==> config.mk <==
export PLATFORM = asap7
export DESIGN_NAME = result_matrix_serializer_flat
export DESIGN_NICKNAME = d
export VERILOG_FILES = /design/src/rtl/result_matrix_serializer_if.sv /design/src/rtl/result_matrix_serializer.sv /design/src/flat_wrapper.sv
export SDC_FILE = /design/constraint.sdc
export NUM_CORES = 1
export LEC_CHECK = 0
export BUFFER_PORTS_ARGS = -buffer_cell BUFx2_ASAP7_75t_R
export CORE_MARGIN = 2
export CORE_UTILIZATION = 62
export CORNER = WC
export CTS_BUF_LIST = BUFx16f_ASAP7_75t_R
export DETAILED_ROUTE_END_ITERATION = 7
export PLACE_DENSITY = 0.88
export SYNTH_ARGS = -nofsm -noshare
export SYNTH_HDL_FRONTEND = slang
export SYNTH_SLANG_ARGS = --single-unit
export TNS_END_PERCENT = 30
==> constraint.sdc <==
# times in ps, capacitances in fF
create_clock -name clk -period 1800 [get_ports clk]
set_input_delay 180 -clock clk [delete_from_list [all_inputs] [get_ports clk]]
set_output_delay 180 -clock clk [all_outputs]
set_load 1 [all_outputs]
==> src/rtl/result_matrix_serializer_if.sv <==
// ----------------------------------------------------------------------------
// result_matrix_serializer_if
// Purpose : Element stream leaving the result matrix serializer. Each beat
//           carries one element together with its row/column position and an
//           end-of-matrix flag, and moves on a valid/ready handshake.
// Signals :
//   out_valid  beat present (serializer -> consumer)
//   out_ready  consumer accepts the current beat (consumer -> serializer)
//   out_data   element value, ELEM_W bits
//   out_row    row index of the beat
//   out_col    column index of the beat
//   out_last   final beat of the matrix
// Modports: master = serializer side, slave = consumer side.
// ----------------------------------------------------------------------------
interface result_matrix_serializer_if #(
    parameter int ELEM_W = 8
);
    logic              out_valid;
    logic              out_ready;
    logic [ELEM_W-1:0] out_data;
    logic [1:0]        out_row;
    logic [1:0]        out_col;
    logic              out_last;

    modport master (
        output out_valid,
        output out_data,
        output out_row,
        output out_col,
        output out_last,
        input  out_ready
    );

    modport slave (
        input  out_valid,
        input  out_data,
        input  out_row,
        input  out_col,
        input  out_last,
        output out_ready
    );
endinterface

==> src/rtl/result_matrix_serializer.sv <==
// ----------------------------------------------------------------------------
// result_matrix_serializer
// Purpose : Captures the concatenated DIMxDIM result matrix of the matrix
//           multiplier on a start pulse and streams its elements out in
//           row-major order, one element per accepted beat, then pulses done.
// Ports   :
//   clk        rising-edge clock
//   rst        asynchronous, active-low reset
//   start      one-cycle capture request, honoured only while idle
//   matrix_in  element (r,c) at bits [ELEM_W*(DIM*r+c) +: ELEM_W]
//   busy       high while streaming and during the done cycle
//   done       one-cycle pulse after the final beat is accepted
//   out_if     element stream (master modport of result_matrix_serializer_if)
// Option  : define SERIALIZER_CHECKSUM_EN to append a beat carrying the
//           modulo-2^ELEM_W sum of all captured elements, tagged row=col=3.
// ----------------------------------------------------------------------------
module result_matrix_serializer #(
    parameter int ELEM_W = 8,
    parameter int DIM    = 3
) (
    input  logic                       clk,
    input  logic                       rst,
    input  logic                       start,
    input  logic [ELEM_W*DIM*DIM-1:0]  matrix_in,
    output logic                       busy,
    output logic                       done,
    result_matrix_serializer_if.master out_if
);
    localparam int         NUM_ELEMS = DIM * DIM;
    localparam int         MAT_W     = ELEM_W * NUM_ELEMS;
    localparam logic [1:0] LAST_IDX  = 2'(DIM - 1);

    typedef enum logic [1:0] {
        IDLE = 2'd0,
        SEND = 2'd1,
        DONE = 2'd2
    } state_t;

    state_t            state_q, state_d;
    logic [MAT_W-1:0]  matrix_q, matrix_d;
    logic [1:0]        row_q, row_d;
    logic [1:0]        col_q, col_d;
    logic [ELEM_W-1:0] data_q, data_d;
    logic              valid_q, valid_d;
    logic              last_q, last_d;
    logic              busy_q, busy_d;
    logic              done_q, done_d;

    logic [1:0]        next_row;
    logic [1:0]        next_col;
    logic              next_last;
    logic [ELEM_W-1:0] next_data;

    // Selects element (r,c) of a packed matrix. Out-of-range positions read
    // as zero rather than indexing past the vector.
    function automatic logic [ELEM_W-1:0] elem_at(
        input logic [MAT_W-1:0] m,
        input logic [1:0]       r,
        input logic [1:0]       c
    );
        logic [ELEM_W-1:0] v;
        v = '0;
        for (int i = 0; i < NUM_ELEMS; i++) begin
            if (i == int'(r) * DIM + int'(c)) begin
                v = m[ELEM_W*i +: ELEM_W];
            end
        end
        return v;
    endfunction

`ifdef SERIALIZER_CHECKSUM_EN
    localparam logic [1:0] CSUM_IDX = 2'd3;
    logic [ELEM_W-1:0] checksum;

    // Wrapping sum over the captured copy, so it is stable for the whole
    // stream regardless of what happens on matrix_in.
    always_comb begin
        checksum = '0;
        for (int i = 0; i < NUM_ELEMS; i++) begin
            checksum = checksum + matrix_q[ELEM_W*i +: ELEM_W];
        end
    end
`endif

    // Position and contents of the beat that follows the one currently
    // presented. Outputs are registered, so the next beat is prepared here
    // and loaded on the accepting edge.
    always_comb begin
        next_row = row_q;
        next_col = col_q;
        if (col_q == LAST_IDX) begin
            next_col = 2'd0;
            next_row = row_q + 2'd1;
        end else begin
            next_col = col_q + 2'd1;
        end
`ifdef SERIALIZER_CHECKSUM_EN
        if ((row_q == LAST_IDX) && (col_q == LAST_IDX)) begin
            next_row = CSUM_IDX;
            next_col = CSUM_IDX;
        end
        next_last = (next_row == CSUM_IDX);
        next_data = (next_row == CSUM_IDX) ? checksum
                                           : elem_at(matrix_q, next_row, next_col);
`else
        next_last = (next_row == LAST_IDX) && (next_col == LAST_IDX);
        next_data = elem_at(matrix_q, next_row, next_col);
`endif
    end

    // Next-state logic. The beat registers only change on capture or on an
    // accepted beat, which keeps them stable through any length of stall.
    always_comb begin
        state_d  = state_q;
        matrix_d = matrix_q;
        row_d    = row_q;
        col_d    = col_q;
        data_d   = data_q;
        valid_d  = valid_q;
        last_d   = last_q;
        busy_d   = busy_q;
        done_d   = 1'b0;

        case (state_q)
            IDLE: begin
                valid_d = 1'b0;
                busy_d  = 1'b0;
                if (start) begin
                    state_d  = SEND;
                    matrix_d = matrix_in;
                    row_d    = 2'd0;
                    col_d    = 2'd0;
                    data_d   = matrix_in[ELEM_W-1:0];
                    last_d   = 1'b0;
                    valid_d  = 1'b1;
                    busy_d   = 1'b1;
                end
            end

            SEND: begin
                if (valid_q && out_if.out_ready) begin
                    if (last_q) begin
                        state_d = DONE;
                        valid_d = 1'b0;
                        last_d  = 1'b0;
                        data_d  = '0;
                        row_d   = 2'd0;
                        col_d   = 2'd0;
                        done_d  = 1'b1;
                    end else begin
                        row_d  = next_row;
                        col_d  = next_col;
                        data_d = next_data;
                        last_d = next_last;
                    end
                end
            end

            DONE: begin
                state_d = IDLE;
                busy_d  = 1'b0;
            end

            default: begin
                state_d = IDLE;
                valid_d = 1'b0;
                busy_d  = 1'b0;
            end
        endcase
    end

    // Single state register for the FSM and every registered output.
    always_ff @(posedge clk or negedge rst) begin
        if (!rst) begin
            state_q  <= IDLE;
            matrix_q <= '0;
            row_q    <= 2'd0;
            col_q    <= 2'd0;
            data_q   <= '0;
            valid_q  <= 1'b0;
            last_q   <= 1'b0;
            busy_q   <= 1'b0;
            done_q   <= 1'b0;
        end else begin
            state_q  <= state_d;
            matrix_q <= matrix_d;
            row_q    <= row_d;
            col_q    <= col_d;
            data_q   <= data_d;
            valid_q  <= valid_d;
            last_q   <= last_d;
            busy_q   <= busy_d;
            done_q   <= done_d;
        end
    end

    assign out_if.out_valid = valid_q;
    assign out_if.out_data  = data_q;
    assign out_if.out_row   = row_q;
    assign out_if.out_col   = col_q;
    assign out_if.out_last  = last_q;
    assign busy             = busy_q;
    assign done             = done_q;
endmodule

==> src/flat_wrapper.sv <==
// flat-port wrapper written by rule: the top's interface ports become plain ports
module result_matrix_serializer_flat 
#(
    parameter int ELEM_W = 8,
    parameter int DIM    = 3
)
  (clk, rst, start, matrix_in, busy, done, out_if_out_valid, out_if_out_data, out_if_out_row, out_if_out_col, out_if_out_last, out_if_out_ready);
  result_matrix_serializer_if #(.ELEM_W(ELEM_W)) out_if_i ();
  input  logic clk;
  input  logic rst;
  input  logic start;
  input  logic [ELEM_W*DIM*DIM-1:0] matrix_in;
  output logic busy;
  output logic done;
  output wire logic [$bits(out_if_i.out_valid)-1:0] out_if_out_valid;
  output wire logic [$bits(out_if_i.out_data)-1:0] out_if_out_data;
  output wire logic [$bits(out_if_i.out_row)-1:0] out_if_out_row;
  output wire logic [$bits(out_if_i.out_col)-1:0] out_if_out_col;
  output wire logic [$bits(out_if_i.out_last)-1:0] out_if_out_last;
  input wire logic [$bits(out_if_i.out_ready)-1:0] out_if_out_ready;
  assign out_if_out_valid = out_if_i.out_valid;
  assign out_if_out_data = out_if_i.out_data;
  assign out_if_out_row = out_if_i.out_row;
  assign out_if_out_col = out_if_i.out_col;
  assign out_if_out_last = out_if_i.out_last;
  assign out_if_i.out_ready = out_if_out_ready;
  result_matrix_serializer #(.ELEM_W(ELEM_W), .DIM(DIM)) u_core (.clk(clk), .rst(rst), .start(start), .matrix_in(matrix_in), .busy(busy), .done(done), .out_if(out_if_i));
endmodule
# Yosys cells after proc, flatten, opt, wreduce, memory -nomap -nowiden
# Cells that the tools add are included.
# Widths: inputs -> output; s select.
[totals] reg_bits=90 in_bits=76 output_inout_bits=16
[classes] add_sub_neg=3 multipliers=1 eq_ne=16 mux=38 bitwise_logic=1 reduce_logical=9
[ops] op="$eq 4x32->1 const A" n=4
[ops] op="$mux 8" n=12
[ops] op="$eq 3x32->1 const A" n=2
[ops] op="$add 32x3->32" n=1
[ops] op="$eq 2x32->1 const A" n=1
[ops] op="$eq 5x32->1 const A" n=1
[ops] op="$logic_not 32->1" n=1
[ops] op="$mux 2" n=10
[ops] op="$pmux 8 s2" n=1
[ops] op="$pmux 2 s2" n=3
[ops] op="$mux 1" n=9
[ops] op="$reduce_and 3->1" n=3
[ops] op="$eq 2x2->1 const B" n=4
[ops] op="$add 2x1->2 const B" n=2
[ops] op="$mul 2x2->4 const B" n=1
[ops] op="$ne 2x1->1 const B" n=2
[ops] op="$pmux 1 s2" n=2
[ops] op="$pmux 1 s3" n=1
[ops] op="$eq 2x1->1 const B" n=1
[ops] op="$logic_and 1x1->1" n=2
[ops] op="$logic_not 2->1" n=1
[ops] op="$ne 2x2->1 const B" n=1
[ops] op="$reduce_and 2->1" n=1
[ops] op="$reduce_bool 2->1" n=1
[ops] op="$not 1->1" n=1

# Logic depth before layout (Yosys ltp)
# Gate-level depths: netlist of the first run.
[logic_depth] depth_word=17 depth_mapped=13 depth_no_buf=10

# Worst setup path after synthesis of the first run
# Ideal clock, no wire load.
[synth_timing] path_type="register to register" startpoint="register u_core.col_q[1], in the netlist u_core.out_if.out_col[1]" endpoint="register u_core.data_q[7], in the netlist u_core.out_if.out_data[7]" setup_ps=36.4 arrival_ps=671.6 required_ps=1763.6 path_slack_ps=1092.0 stages_incl_launch_ff=14 period_less_slack_ps=708.0 cell_sequence="DFFASRHQNx1 BUFx3 INVx1 AO21x1 XNOR2x2 FAx1 BUFx3 INVx3 BUFx3 NAND2x1 OA211x2 OA22x2 AO32x1 AOI21x1"
[synth_between] elab_chain_len=17 elab_cells_between_ends=27 classes_between="2 x add/sub; 1 x mul; 9 x eq/ne; 14 x mux; 1 x reduce/logical"
[synth_rtl] element="start, declared" line_no="result_matrix_serializer.sv:42" source="logic [1:0] col_q, col_d;"
[synth_rtl] element="start signal, assigned" line_no="result_matrix_serializer.sv:188" source="col_q <= col_d;"
[synth_rtl] element="$eq 2x2->1" line_no="result_matrix_serializer.sv:91" source="if (col_q == LAST_IDX) begin"
[synth_rtl] element="$mux 2" line_no="result_matrix_serializer.sv:91"
[synth_rtl] element="$mul 2x2->4" line_no="result_matrix_serializer.sv:64" source="if (i == int'(r) * DIM + int'(c)) begin"
[synth_rtl] element="$add 32x3->32 (*)" line_no="result_matrix_serializer.sv:64"
[synth_rtl] element="$logic_not 32->1" line_no="result_matrix_serializer.sv:64"
[synth_rtl] element="$mux 8 (8 in a row)" line_no="result_matrix_serializer.sv:64"
[synth_rtl] element="$mux 8 (*)" line_no="result_matrix_serializer.sv:64"
[synth_rtl] element="$mux 8 (*)" line_no="result_matrix_serializer.sv:142" source="if (last_q) begin"
[synth_rtl] element="$mux 8 (*)" line_no="result_matrix_serializer.sv:141" source="if (valid_q && out_if.out_ready) begin"
[synth_rtl] element="$pmux 8 s2 (*)" line_no="result_matrix_serializer.sv:124" source="case (state_q)"
[synth_rtl] element="end signal, assigned" line_no="result_matrix_serializer.sv:189" source="data_q <= data_d;"
[synth_rtl] element="end, declared" line_no="result_matrix_serializer.sv:43" source="logic [ELEM_W-1:0] data_q, data_d;"
# Mark *: on every way between the ends. The rest lies on a longest branch, timed or not. The select of a mux whose other input is x is not followed.
# A chain may end at the register's enable or synchronous reset.

# Worst setup path after layout of the first run
[layout_timing] startpoint="register u_core.col_q[1], in the netlist u_core.out_if.out_col[1]" endpoint="register u_core.data_q[2], in the netlist u_core.out_if.out_data[2]"
# The elaborated chain is that of the path after synthesis.

==> impl_metrics.json, run 1 <==
{
  "std_cell_rows": 38,
  "synth_seq_cells": 90,
  "slowest_stage": "DFFASRHQNx1",
  "cp-startpoint": "u_core.out_if.out_col[1]$_DFFE_PN0P_",
  "ctsHoldBuffers": 0,
  "crit_family": "buffers and inverters",
  "hold_end": "u_core.busy$_DFFE_PN0N_",
  "finalHoldViolCount": 0,
  "switchingPower_mw": 0.1091,
  "required_ps": 1834,
  "maxSlewHeadroom_pct": 23.30,
  "drv_cap": 0,
  "finalMaxSlewViolations": 0,
  "cts_tree": "done",
  "cts.sinks": 90,
  "area_growth_pct": 20.38,
  "cts_buffers": 9,
  "p_clk_share_pct": 16.7,
  "drc": 0,
  "post_drt_via_cell_ratio": 7.289,
  "hold_class": "flip-flop to flip-flop",
  "drt_wl_total_mm": 1.601,
  "setup.worst_path.start_class": "flip-flop",
  "cts_setup_buffers": 0,
  "status": "complete, no violations",
  "r2r_cells": 11,
  "wire_per_inst_um": 2.227,
  "critPathKind": "flip-flop to flip-flop",
  "netlist_area_sq_um": 70.76,
  "vias": 5241,
  "preCtsSetupSlack_ps": 1040,
  "synth_top_cell_by_area": "DFFASRHQNx1",
  "worstHoldPathCells": 2,
  "worstMarginPinSlew_ps": 245.5,
  "cp_max_fo": 28,
  "cts_htree_levels": 3,
  "core_area_sq_um": 108.6,
  "avgSynthCellArea_sq_um": 0.1505,
  "dp_hpwl_mm": 1.198,
  "nNetsFinal": 715,
  "powerDensity_nw_per_um2": 3349,
  "drive_above_1_share_pct": 26.59,
  "drt_pass1_iterations": 4,
  "layout.cells.non_filler": 719,
  "worstPathBufferInverterCount": 3,
  "timing.rr.start": "u_core.out_if.out_col[1]$_DFFE_PN0P_",
  "peakVddDrop_uv": 2433,
  "drt-initial-drc-count": 216,
  "reg2reg_to": "u_core.out_if.out_data[2]$_DFFE_PN0P_",
  "hp-start": "u_core.busy$_DFFE_PN0N_",
  "worstPathArrival_ps": 806,
  "gp_congestion": 0.5865,
  "synth_seq_area_share_pct": 48.22,
  "path_common_cell": "OA211x2",
  "ios": 92,
  "leakage_nw": 753.3,
  "ff2ff_setup_slack_ps": 1028,
  "post-place-cells": 703,
  "p_comb_share_pct": 48.5,
  "gr-total-overflow": 0,
  "cp_cell_sequence": "INVx1, AO21x1, XNOR2x2, FAx1, BUFx2, INVx3, OR2x2, OR4x1, OA211x2, OA211x2, AOI21x1",
  "path_clk_slew_ps": 18,
  "final.min_clock_period_ps": 771.7,
  "diodes": 0,
  "floorplan.die.height_um": 14.68,
  "synth_area_leaders": "DFFASRHQNx1, AO21x1, NOR2x1, OA211x2, OR3x1",
  "rsz0062_at_grt": "no",
  "ys_types": 36,
  "fin_crit_sh_pct": 42.87,
  "grt_use_total_pct": 9.098,
  "synth_top_area_share_pct": 48.22,
  "p_int_mw": 0.1754,
  "insertion_delay_ps": 69,
  "synth_cells": 470,
  "portBuffers": 91,
  "fin_setup_tns_ps": 0,
  "cts_root_buffer": "BUFx16f",
  "dieArea_sq_um": 215.6,
  "initial_utilization_pct": 65.16,
  "final-setup-viol-count": 0,
  "grt_max_degree": 97,
  "cts_resized": 0,
  "netSwitchingFraction_pct": 38.26,
  "finClkSkew_ps": 5.042,
  "ant_nets": 0,
  "end_kind": "flip-flop",
  "clock.fmax_mhz": 1296,
  "cts_buffer_depth": 2,
  "fin_ws_ps": 1028,
  "cp_slowest_stage_delay_ps": 141,
  "grt_pass1_vias": 4786,
  "die_x_um": 14.68,
  "pwr-share-seq_pct": 34.8,
  "grt_pass1_wl_mm": 2.515,
  "synth_warnings": 1
}
## routing by layer
| layer | up-vias | track usage (%) | routed length [um] |
|---|---|---|---|
| M7 | - | 0 | 0 |
| M6 | 0 | 0 | 0 |
| M5 | 0 | 2.545 | 68 |
| M4 | 55 | 4.220 | 221 |
| M3 | 457 | 17.82 | 780 |
| M2 | 2813 | 20.06 | 530 |
| M1 | 1916 | - | - |
## through the flow
stage          cell area, sq um  hold WS (ps)  utilization [%]  total power [mW]
2_1_floorplan             74.65         104.8                -            0.2169
3_3_place_gp              81.55         102.2            75.09            0.2333
3_5_place_dp              81.55         103.2            75.09            0.2360
4_1_cts                   85.18         103.7            78.44            0.2843
5_1_grt                   85.18         105.4            78.44            0.2949
6_report                  85.18         103.6            78.44            0.2853
## flip-flops by register name, summed over array words and instances, names as in the netlist
register	count
u_core.matrix_q	72
u_core.busy	1
u_core.state_q	2
u_core.done	1
u_core.out_if.out_row	2
u_core.out_if.out_valid	1
u_core.out_if.out_col	2
u_core.out_if.out_last	1
u_core.out_if.out_data	8
## synth_stat cells
| library cell | count |
|---|---|
| XNOR2x1 | 1 |
| AOI211x1 | 1 |
| NAND2x1 | 9 |
| OAI21x1 | 1 |
| TIEHIx1 | 1 |
| BUFx12f | 1 |
| AO31x2 | 1 |
| AO21x1 | 103 |
| AND4x1 | 4 |
| OR4x1 | 10 |
| INVx1 | 19 |
| OA21x2 | 2 |
| XNOR2x2 | 1 |
| INVx8 | 1 |
| OA22x2 | 8 |
| BUFx3 | 3 |
| BUFx2 | 23 |
| AO22x1 | 8 |
| AND3x2 | 1 |
| AND2x2 | 4 |
| NOR2x1 | 76 |
| FAx1 | 1 |
| AND5x1 | 1 |
| XOR2x2 | 1 |
| AOI21x1 | 16 |
| OR3x1 | 31 |
| OR2x2 | 3 |
| AND3x1 | 3 |
| AO211x2 | 8 |
| DFFASRHQNx1 | 90 |
| INVx3 | 2 |
| BUFx6f | 2 |
| AO21x2 | 1 |
| AO32x1 | 8 |
| OA211x2 | 24 |
| INVx4 | 1 |
## area by class of cell
type	instances	area, sq um
tap	76	2.216
timing repair buffer	97	7.173
clock inverter	7	0.7436
tie	90	3.937
sequential	90	34.12
clock buffer	9	2.887
fill	522	23.42
inverter	23	1.210
multi-input combinational	327	32.89
## layout by cell type (no fill, tap or decap), types with 2 or more instances in the layout
master       instances
AND4x1               4
INVx3                5
NOR2x1              76
OA22x2               8
INVx4                2
NAND2x1              9
AND3x1               3
AO32x1               8
TIEHIx1             90
OA211x2             24
INVx2                2
BUFx16f              9
OR3x1               31
AND2x2               4
DFFASRHQNx1         90
INVx1               19
AO21x1             103
OR4x1               10
AOI21x1             16
AO22x1               8
BUFx2               95
AO211x2              8
OR2x2                3
OA21x2               2
## cells by family (layout without fill, tap and decap cells)
group / count (synthesis) / in the layout / synth area share (%)
compound gates: 181 / 181 / 27.59
xor+xnor: 3 / 3 / 0.7006
fa+ha+maj: 1 / 1 / 0.2885
buf+inv: 52 / 136 / 5.234
flops: 90 / 90 / 48.22
other cells: 1 / 90 / 0.06182
simple gates: 142 / 142 / 17.91
## tightest hold or removal path, stage by stage, from the launching register on
cell         delay (ps)
DFFASRHQNx1          76
INVx1                15
AO21x1               32
## how the worst max path moves through the flow
stage	slack (ps)	depth (start not counted)	endpoint
global placement	1060	11	u_core.out_if.out_data[3]$_DFFE_PN0P_
CTS	1035	11	u_core.out_if.out_data[2]$_DFFE_PN0P_
global route	1008	11	u_core.out_if.out_data[2]$_DFFE_PN0P_
finish	1028	11	u_core.out_if.out_data[2]$_DFFE_PN0P_
detailed placement	1040	11	u_core.out_if.out_data[2]$_DFFE_PN0P_
floorplan	1092	13	u_core.out_if.out_data[7]$_DFFE_PN0P_
## power groups by stage
| stage | sequential, mW | clock, mW | combinational (mW) |
|---|---|---|---|
| global placement | 0.0993 | 0 | 0.134 |
| finish | 0.0993 | 0.0476 | 0.138 |
| floorplan | 0.0930 | 0 | 0.124 |
| CTS | 0.0990 | 0.0478 | 0.138 |
| detailed placement | 0.0990 | 0 | 0.137 |
| global route | 0.101 | 0.0492 | 0.145 |
Note: power is estimated with default switching activity, not from simulation.
==> run 2, diff against run 1 <==
--- a/config.mk
+++ b/config.mk
@@ -7,11 +7,11 @@
 export LEC_CHECK = 0
 export BUFFER_PORTS_ARGS = -buffer_cell BUFx2_ASAP7_75t_R
 export CORE_MARGIN = 2
-export CORE_UTILIZATION = 62
+export CORE_UTILIZATION = 57
 export CORNER = WC
 export CTS_BUF_LIST = BUFx16f_ASAP7_75t_R
 export DETAILED_ROUTE_END_ITERATION = 7
-export PLACE_DENSITY = 0.88
+export PLACE_DENSITY = 0.82
 export SYNTH_ARGS = -nofsm -noshare
 export SYNTH_HDL_FRONTEND = slang
 export SYNTH_SLANG_ARGS = --single-unit
==> constraint.sdc (replaced) <==
# times in ps, capacitances in fF
create_clock -name clk -period 790 [get_ports clk]
set_input_delay 79 -clock clk [delete_from_list [all_inputs] [get_ports clk]]
set_output_delay 79 -clock clk [all_outputs]
set_load 1 [all_outputs]
==> impl_metrics.json, run 2 (synthesis results as in run 1) <==
{
  "drive_above_1_share_pct": 26.51,
  "grt_pass1_wl_mm": 2.558,
  "path_common_cell": "OA211x2",
  "worstMarginPinSlew_ps": 263.2,
  "std_cell_rows": 40,
  "largest_reg_flops": 72,
  "path_clk_slew_ps": 16,
  "top_register": "u_core.matrix_q",
  "cts_buffers": 9,
  "cts_htree_levels": 3,
  "vias": 5339,
  "crit_family": "compound AO/OA/AOI/OAI gates",
  "diodes": 0,
  "post_dp_cell_area_sq_um": 81.90,
  "grt_max_degree": 83,
  "slowest_stage": "FAx1",
  "preCtsSetupSlack_ps": 55.23,
  "cts_resized": 0,
  "portBuffers": 91,
  "layout.cells.non_filler": 725,
  "finalHoldViolCount": 0,
  "die_x_um": 15.14,
  "layout_commonest_cell": "AO21x1",
  "timing.rr.start": "u_core.out_if.out_col[1]$_DFFE_PN0P_",
  "maxSlewHeadroom_pct": 17.76,
  "fin_setup_tns_ps": 0,
  "required_ps": 823,
  "fin_ws_ps": 49.01,
  "insertion_delay_ps": 67,
  "hold_class": "input port to flip-flop",
  "fill_cells": 621,
  "ant_nets": 0,
  "cts.sinks": 90,
  "cts_root_buffer": "BUFx16f",
  "end_kind": "flip-flop",
  "gr-total-overflow": 0,
  "cp_max_fo": 28,
  "hp-start": "matrix_in[55]",
  "hold_ws_ps": 43.21,
  "area_growth_pct": 20.30,
  "worstHoldPathCells": 2,
  "utilization_pct": 71.20,
  "post-place-cells": 710,
  "core_area_sq_um": 119.6,
  "drc": 0,
  "leakage_nw": 754.0,
  "drt_wl_total_mm": 1.648,
  "post_drt_via_cell_ratio": 7.364,
  "grt_pass1_vias": 4835,
  "cp_cell_sequence": "INVx1, AO21x1, XNOR2x2, FAx1, INVx3, OR2x2, OR4x1, OA211x2, OA211x2, AOI21x1",
  "status": "complete, no violations",
  "worstPathArrival_ps": 774,
  "dieArea_sq_um": 229.3,
  "floorplan.die.height_um": 15.14,
  "hold_end": "u_core.matrix_q[55]$_DFFE_PN0P_",
  "ff2ff_setup_slack_ps": 49,
  "peakVddDrop_uv": 5096,
  "reg2reg_to": "u_core.out_if.out_data[2]$_DFFE_PN0P_",
  "rsz0062_at_grt": "no",
  "finalMaxSlewViolations": 0,
  "ctsHoldBuffers": 0,
  "dp_hpwl_mm": 1.221,
  "gp_congestion": 0.5871,
  "nNetsFinal": 718,
  "ios": 92,
  "grt_use_total_pct": 8.674,
  "r2r_cells": 10,
  "cp_slowest_stage_delay_ps": 115,
  "fin_crit_sh_pct": 93.80,
  "worstPathBufferInverterCount": 2,
  "final.min_clock_period_ps": 741.0,
  "cts_buffer_depth": 2,
  "initial_utilization_pct": 59.18,
  "cts_tree": "done",
  "drt_pass1_iterations": 4,
  "finClkSkew_ps": 5.744,
  "mostFrequentLayoutCells": "AO21x1, BUFx2, DFFASRHQNx1, TIEHIx1, NOR2x1",
  "powerDensity_nw_per_um2": 7593,
  "critPathKind": "flip-flop to flip-flop",
  "final-setup-viol-count": 0,
  "wire_per_inst_um": 2.273,
  "drt-initial-drc-count": 258,
  "total_power_mw": 0.6463,
  "post-route-cell-area_sq_um": 85.12,
  "clock.fmax_mhz": 1350,
  "drv_cap": 0,
  "setup.worst_path.start_class": "flip-flop",
  "cts_setup_buffers": 0
}
==> run 2: changes by cell type in the layout (fill, tap and decap cells not counted), sizes merged <==
cell     change
BUF          +3
CKINVDC      -1
==> run 2: layout make-up <==
| type | instances | area [sq um] | share of cell area (%) |
|---|---|---|---|
| clock buffers | 9 | 2.887 | 3.392 |
| well taps | 80 | 2.333 | 2.741 |
| repair buffers | 100 | 7.407 | 8.702 |
| multi-input cells | 327 | 32.89 | 38.64 |
| flip-flops and latches | 90 | 34.12 | 40.08 |
| inverters | 23 | 1.210 | 1.422 |
| clock inverters | 6 | 0.3353 | 0.3940 |
| tie cells | 90 | 3.937 | 4.625 |
==> run 2: worst reg2reg max path: stages (launching register included) <==
cell and delay [ps]:
DFFASRHQNx1 92, INVx1 53, AO21x1 42, XNOR2x2 57, FAx1 115, INVx3 84, OR2x2 72, OR4x1 62
OA211x2 54, OA211x2 59, AOI21x1 18
==> run 2: layer usage <==
layer | vias up | wire [um] | track usage [%]
M1 | 1920 | - | -
M2 | 2866 | 549 | 18.81
M5 | 0 | 75 | 2.772
M3 | 487 | 781 | 16.56
M6 | 0 | 0 | 0
M7 | - | 0 | 0
M4 | 66 | 241 | 4.599
==> run 2: power by group <==
part	internal (mW)	switching (mW)
registers	0.179	0.0428
clock network	0.0625	0.0398
logic	0.157	0.164
==> run 2: worst max path at each step <==
stage	start	end	slack (ps)	depth (start not counted)
6_report	u_core.out_if.out_col[1]$_DFFE_PN0P_	u_core.out_if.out_data[2]$_DFFE_PN0P_	49	10
3_3_place_gp	u_core.out_if.out_col[1]$_DFFE_PN0P_	u_core.out_if.out_data[1]$_DFFE_PN0P_	75	10
5_1_grt	u_core.out_if.out_col[1]$_DFFE_PN0P_	u_core.out_if.out_data[1]$_DFFE_PN0P_	28	10
4_1_cts	u_core.out_if.out_col[1]$_DFFE_PN0P_	u_core.out_if.out_data[2]$_DFFE_PN0P_	56	10
2_1_floorplan	u_core.out_if.out_col[1]$_DFFE_PN0P_	u_core.out_if.out_data[7]$_DFFE_PN0P_	82	13
3_5_place_dp	u_core.out_if.out_col[1]$_DFFE_PN0P_	u_core.out_if.out_data[2]$_DFFE_PN0P_	55	10
==> run 3, diff against run 2 <==
--- a/config.mk
+++ b/config.mk
@@ -6,6 +6,7 @@
 export NUM_CORES = 1
 export LEC_CHECK = 0
 export BUFFER_PORTS_ARGS = -buffer_cell BUFx2_ASAP7_75t_R
+export CAP_MARGIN = 0
 export CORE_MARGIN = 2
 export CORE_UTILIZATION = 57
 export CORNER = WC
==> constraint.sdc (replaced) <==
# times in ps, capacitances in fF
create_clock -name clk -period 802 [get_ports clk]
set_input_delay 80.2 -clock clk [delete_from_list [all_inputs] [get_ports clk]]
set_output_delay 80.2 -clock clk [all_outputs]
set_load 1 [all_outputs]
==> impl_metrics.json, run 3 (synthesis results as in run 1) <==
{
  "status": "complete, no violations",
  "top_register": "u_core.matrix_q",
  "cts_tree": "done",
  "layout.cells.non_filler": 726,
  "wl_m3_um": 761,
  "rsz0062_at_grt": "no",
  "layout_commonest_cell": "AO21x1",
  "post_drt_via_cell_ratio": 7.262,
  "path_clk_slew_ps": 16,
  "drv_cap": 0,
  "preCtsSetupSlack_ps": 67.37,
  "required_ps": 834,
  "gp_congestion": 0.5872,
  "drt_pass1_iterations": 4,
  "cts_htree_levels": 3,
  "worstPathBufferInverterCount": 2,
  "mostFrequentLayoutCells": "AO21x1, BUFx2, DFFASRHQNx1, TIEHIx1, NOR2x1",
  "cts_root_buffer": "BUFx16f",
  "fin_crit_sh_pct": 92.53,
  "portBuffers": 91,
  "grt_use_total_pct": 8.494,
  "largest_reg_flops": 72,
  "powerDensity_nw_per_um2": 7482,
  "std_cell_rows": 40,
  "cp_cell_sequence": "INVx1, AO21x1, XNOR2x2, FAx1, INVx3, OR2x2, OR4x1, OA211x2, OA211x2, AOI21x1",
  "grt_pass1_wl_mm": 2.523,
  "insertion_delay_ps": 66,
  "ant_nets": 0,
  "area_growth_pct": 20.36,
  "critPathKind": "flip-flop to flip-flop",
  "diodes": 0,
  "route.m4.wl_um": 210,
  "fin_setup_tns_ps": 0,
  "crit_family": "compound AO/OA/AOI/OAI gates",
  "hold_class": "input port to flip-flop",
  "fill_cells": 607,
  "finClkSkew_ps": 4.380,
  "floorplan.die.height_um": 15.14,
  "total_power_mw": 0.6372,
  "worstMarginPinSlew_ps": 262.0,
  "vias": 5272,
  "gr-total-overflow": 0,
  "core_area_sq_um": 119.6,
  "cts_buffer_depth": 2,
  "post-place-cells": 710,
  "ctsHoldBuffers": 0,
  "final-setup-viol-count": 0,
  "fin_ws_ps": 59.89,
  "drt_wl_total_mm": 1.626,
  "leakage_nw": 754.3,
  "final.min_clock_period_ps": 742.1,
  "maxSlewHeadroom_pct": 18.12,
  "die_x_um": 15.14,
  "setup.worst_path.start_class": "flip-flop",
  "peakVddDrop_uv": 4994,
  "wire_per_inst_um": 2.240,
  "cts_setup_buffers": 0,
  "dieArea_sq_um": 229.3,
  "dp_hpwl_mm": 1.210,
  "initial_utilization_pct": 59.18,
  "path_common_cell": "OA211x2",
  "slowest_stage": "FAx1",
  "finalMaxSlewViolations": 0,
  "drt-initial-drc-count": 226,
  "cts_resized": 0,
  "ios": 92,
  "worstPathArrival_ps": 774,
  "cts_buffers": 9,
  "drc": 0,
  "finalHoldViolCount": 0,
  "cts.sinks": 90,
  "drive_above_1_share_pct": 26.47,
  "end_kind": "flip-flop",
  "clock.fmax_mhz": 1348,
  "grt_pass1_vias": 4760,
  "nNetsFinal": 718,
  "cp_slowest_stage_delay_ps": 114,
  "grt_max_degree": 83,
  "cp_max_fo": 28,
  "wirelength_m2_um": 578
}
-- run 3: cell types whose count changed in the layout (fill, tap and decap cells not counted), sizes merged --
cell,previous run,this run
INV,29,30
-- run 3: worst reg2reg max path, stage delays in order, from the launching register on --
cell and delay, ps:
DFFASRHQNx1 92, INVx1 53, AO21x1 42, XNOR2x2 57
FAx1 114, INVx3 84, OR2x2 73, OR4x1 62
OA211x2 54, OA211x2 59, AOI21x1 18
-- run 3: stage by stage --
step	area [sq um]	utilization, %	hold slack, ps
6_report	85.16	71.23	45.09
4_1_cts	85.16	71.23	42.65
2_1_floorplan	74.65	-	51.95
5_1_grt	85.16	71.23	41.28
3_5_place_dp	81.90	68.50	102.4
3_3_place_gp	81.90	68.50	102.8
-- run 3: final cells by class --
type / instances / area [sq um] / share of cell area [%]
sequential: 90 / 34.12 / 40.06
multi-input combinational: 327 / 32.89 / 38.62
timing repair buffer: 100 / 7.407 / 8.697
tie: 90 / 3.937 / 4.622
clock buffer: 9 / 2.887 / 3.390
tap: 80 / 2.333 / 2.739
inverter: 23 / 1.210 / 1.421
clock inverter: 7 / 0.3791 / 0.4451
-- run 3: worst paths after layout --
path                       slack (ps)                                 start                                    end  cells after the start
min                                45                         matrix_in[51]        u_core.matrix_q[51]$_DFFE_PN0P_                      2
min reg2reg                       103               u_core.busy$_DFFE_PN0N_                u_core.busy$_DFFE_PN0N_                      2
max                                60  u_core.out_if.out_col[1]$_DFFE_PN0P_  u_core.out_if.out_data[1]$_DFFE_PN0P_                     10
min in group asynchronous          69                                   rst        u_core.matrix_q[35]$_DFFE_PN0P_                      1
max reg2reg                        60  u_core.out_if.out_col[1]$_DFFE_PN0P_  u_core.out_if.out_data[1]$_DFFE_PN0P_                     10
max in group asynchronous         534                                   rst        u_core.matrix_q[41]$_DFFE_PN0P_                      2
-- run 3: layer usage --
layer	vias to the layer above	global-route usage [%]	share of wire [%]
M4	59	4.308	13
M3	392	16.09	47
M7	-	0	0
M6	0	0	0
M1	1921	-	-
M2	2900	18.65	36
M5	0	2.825	4.7
-- run 3: power breakdown --
part	leakage, nW	total, mW	internal (mW)	switching [mW]
logic	478	0.317	0.155	0.162
registers	208	0.218	0.177	0.0416
clock network	67.9	0.102	0.0617	0.0399
total	754	0.637	0.393	0.243
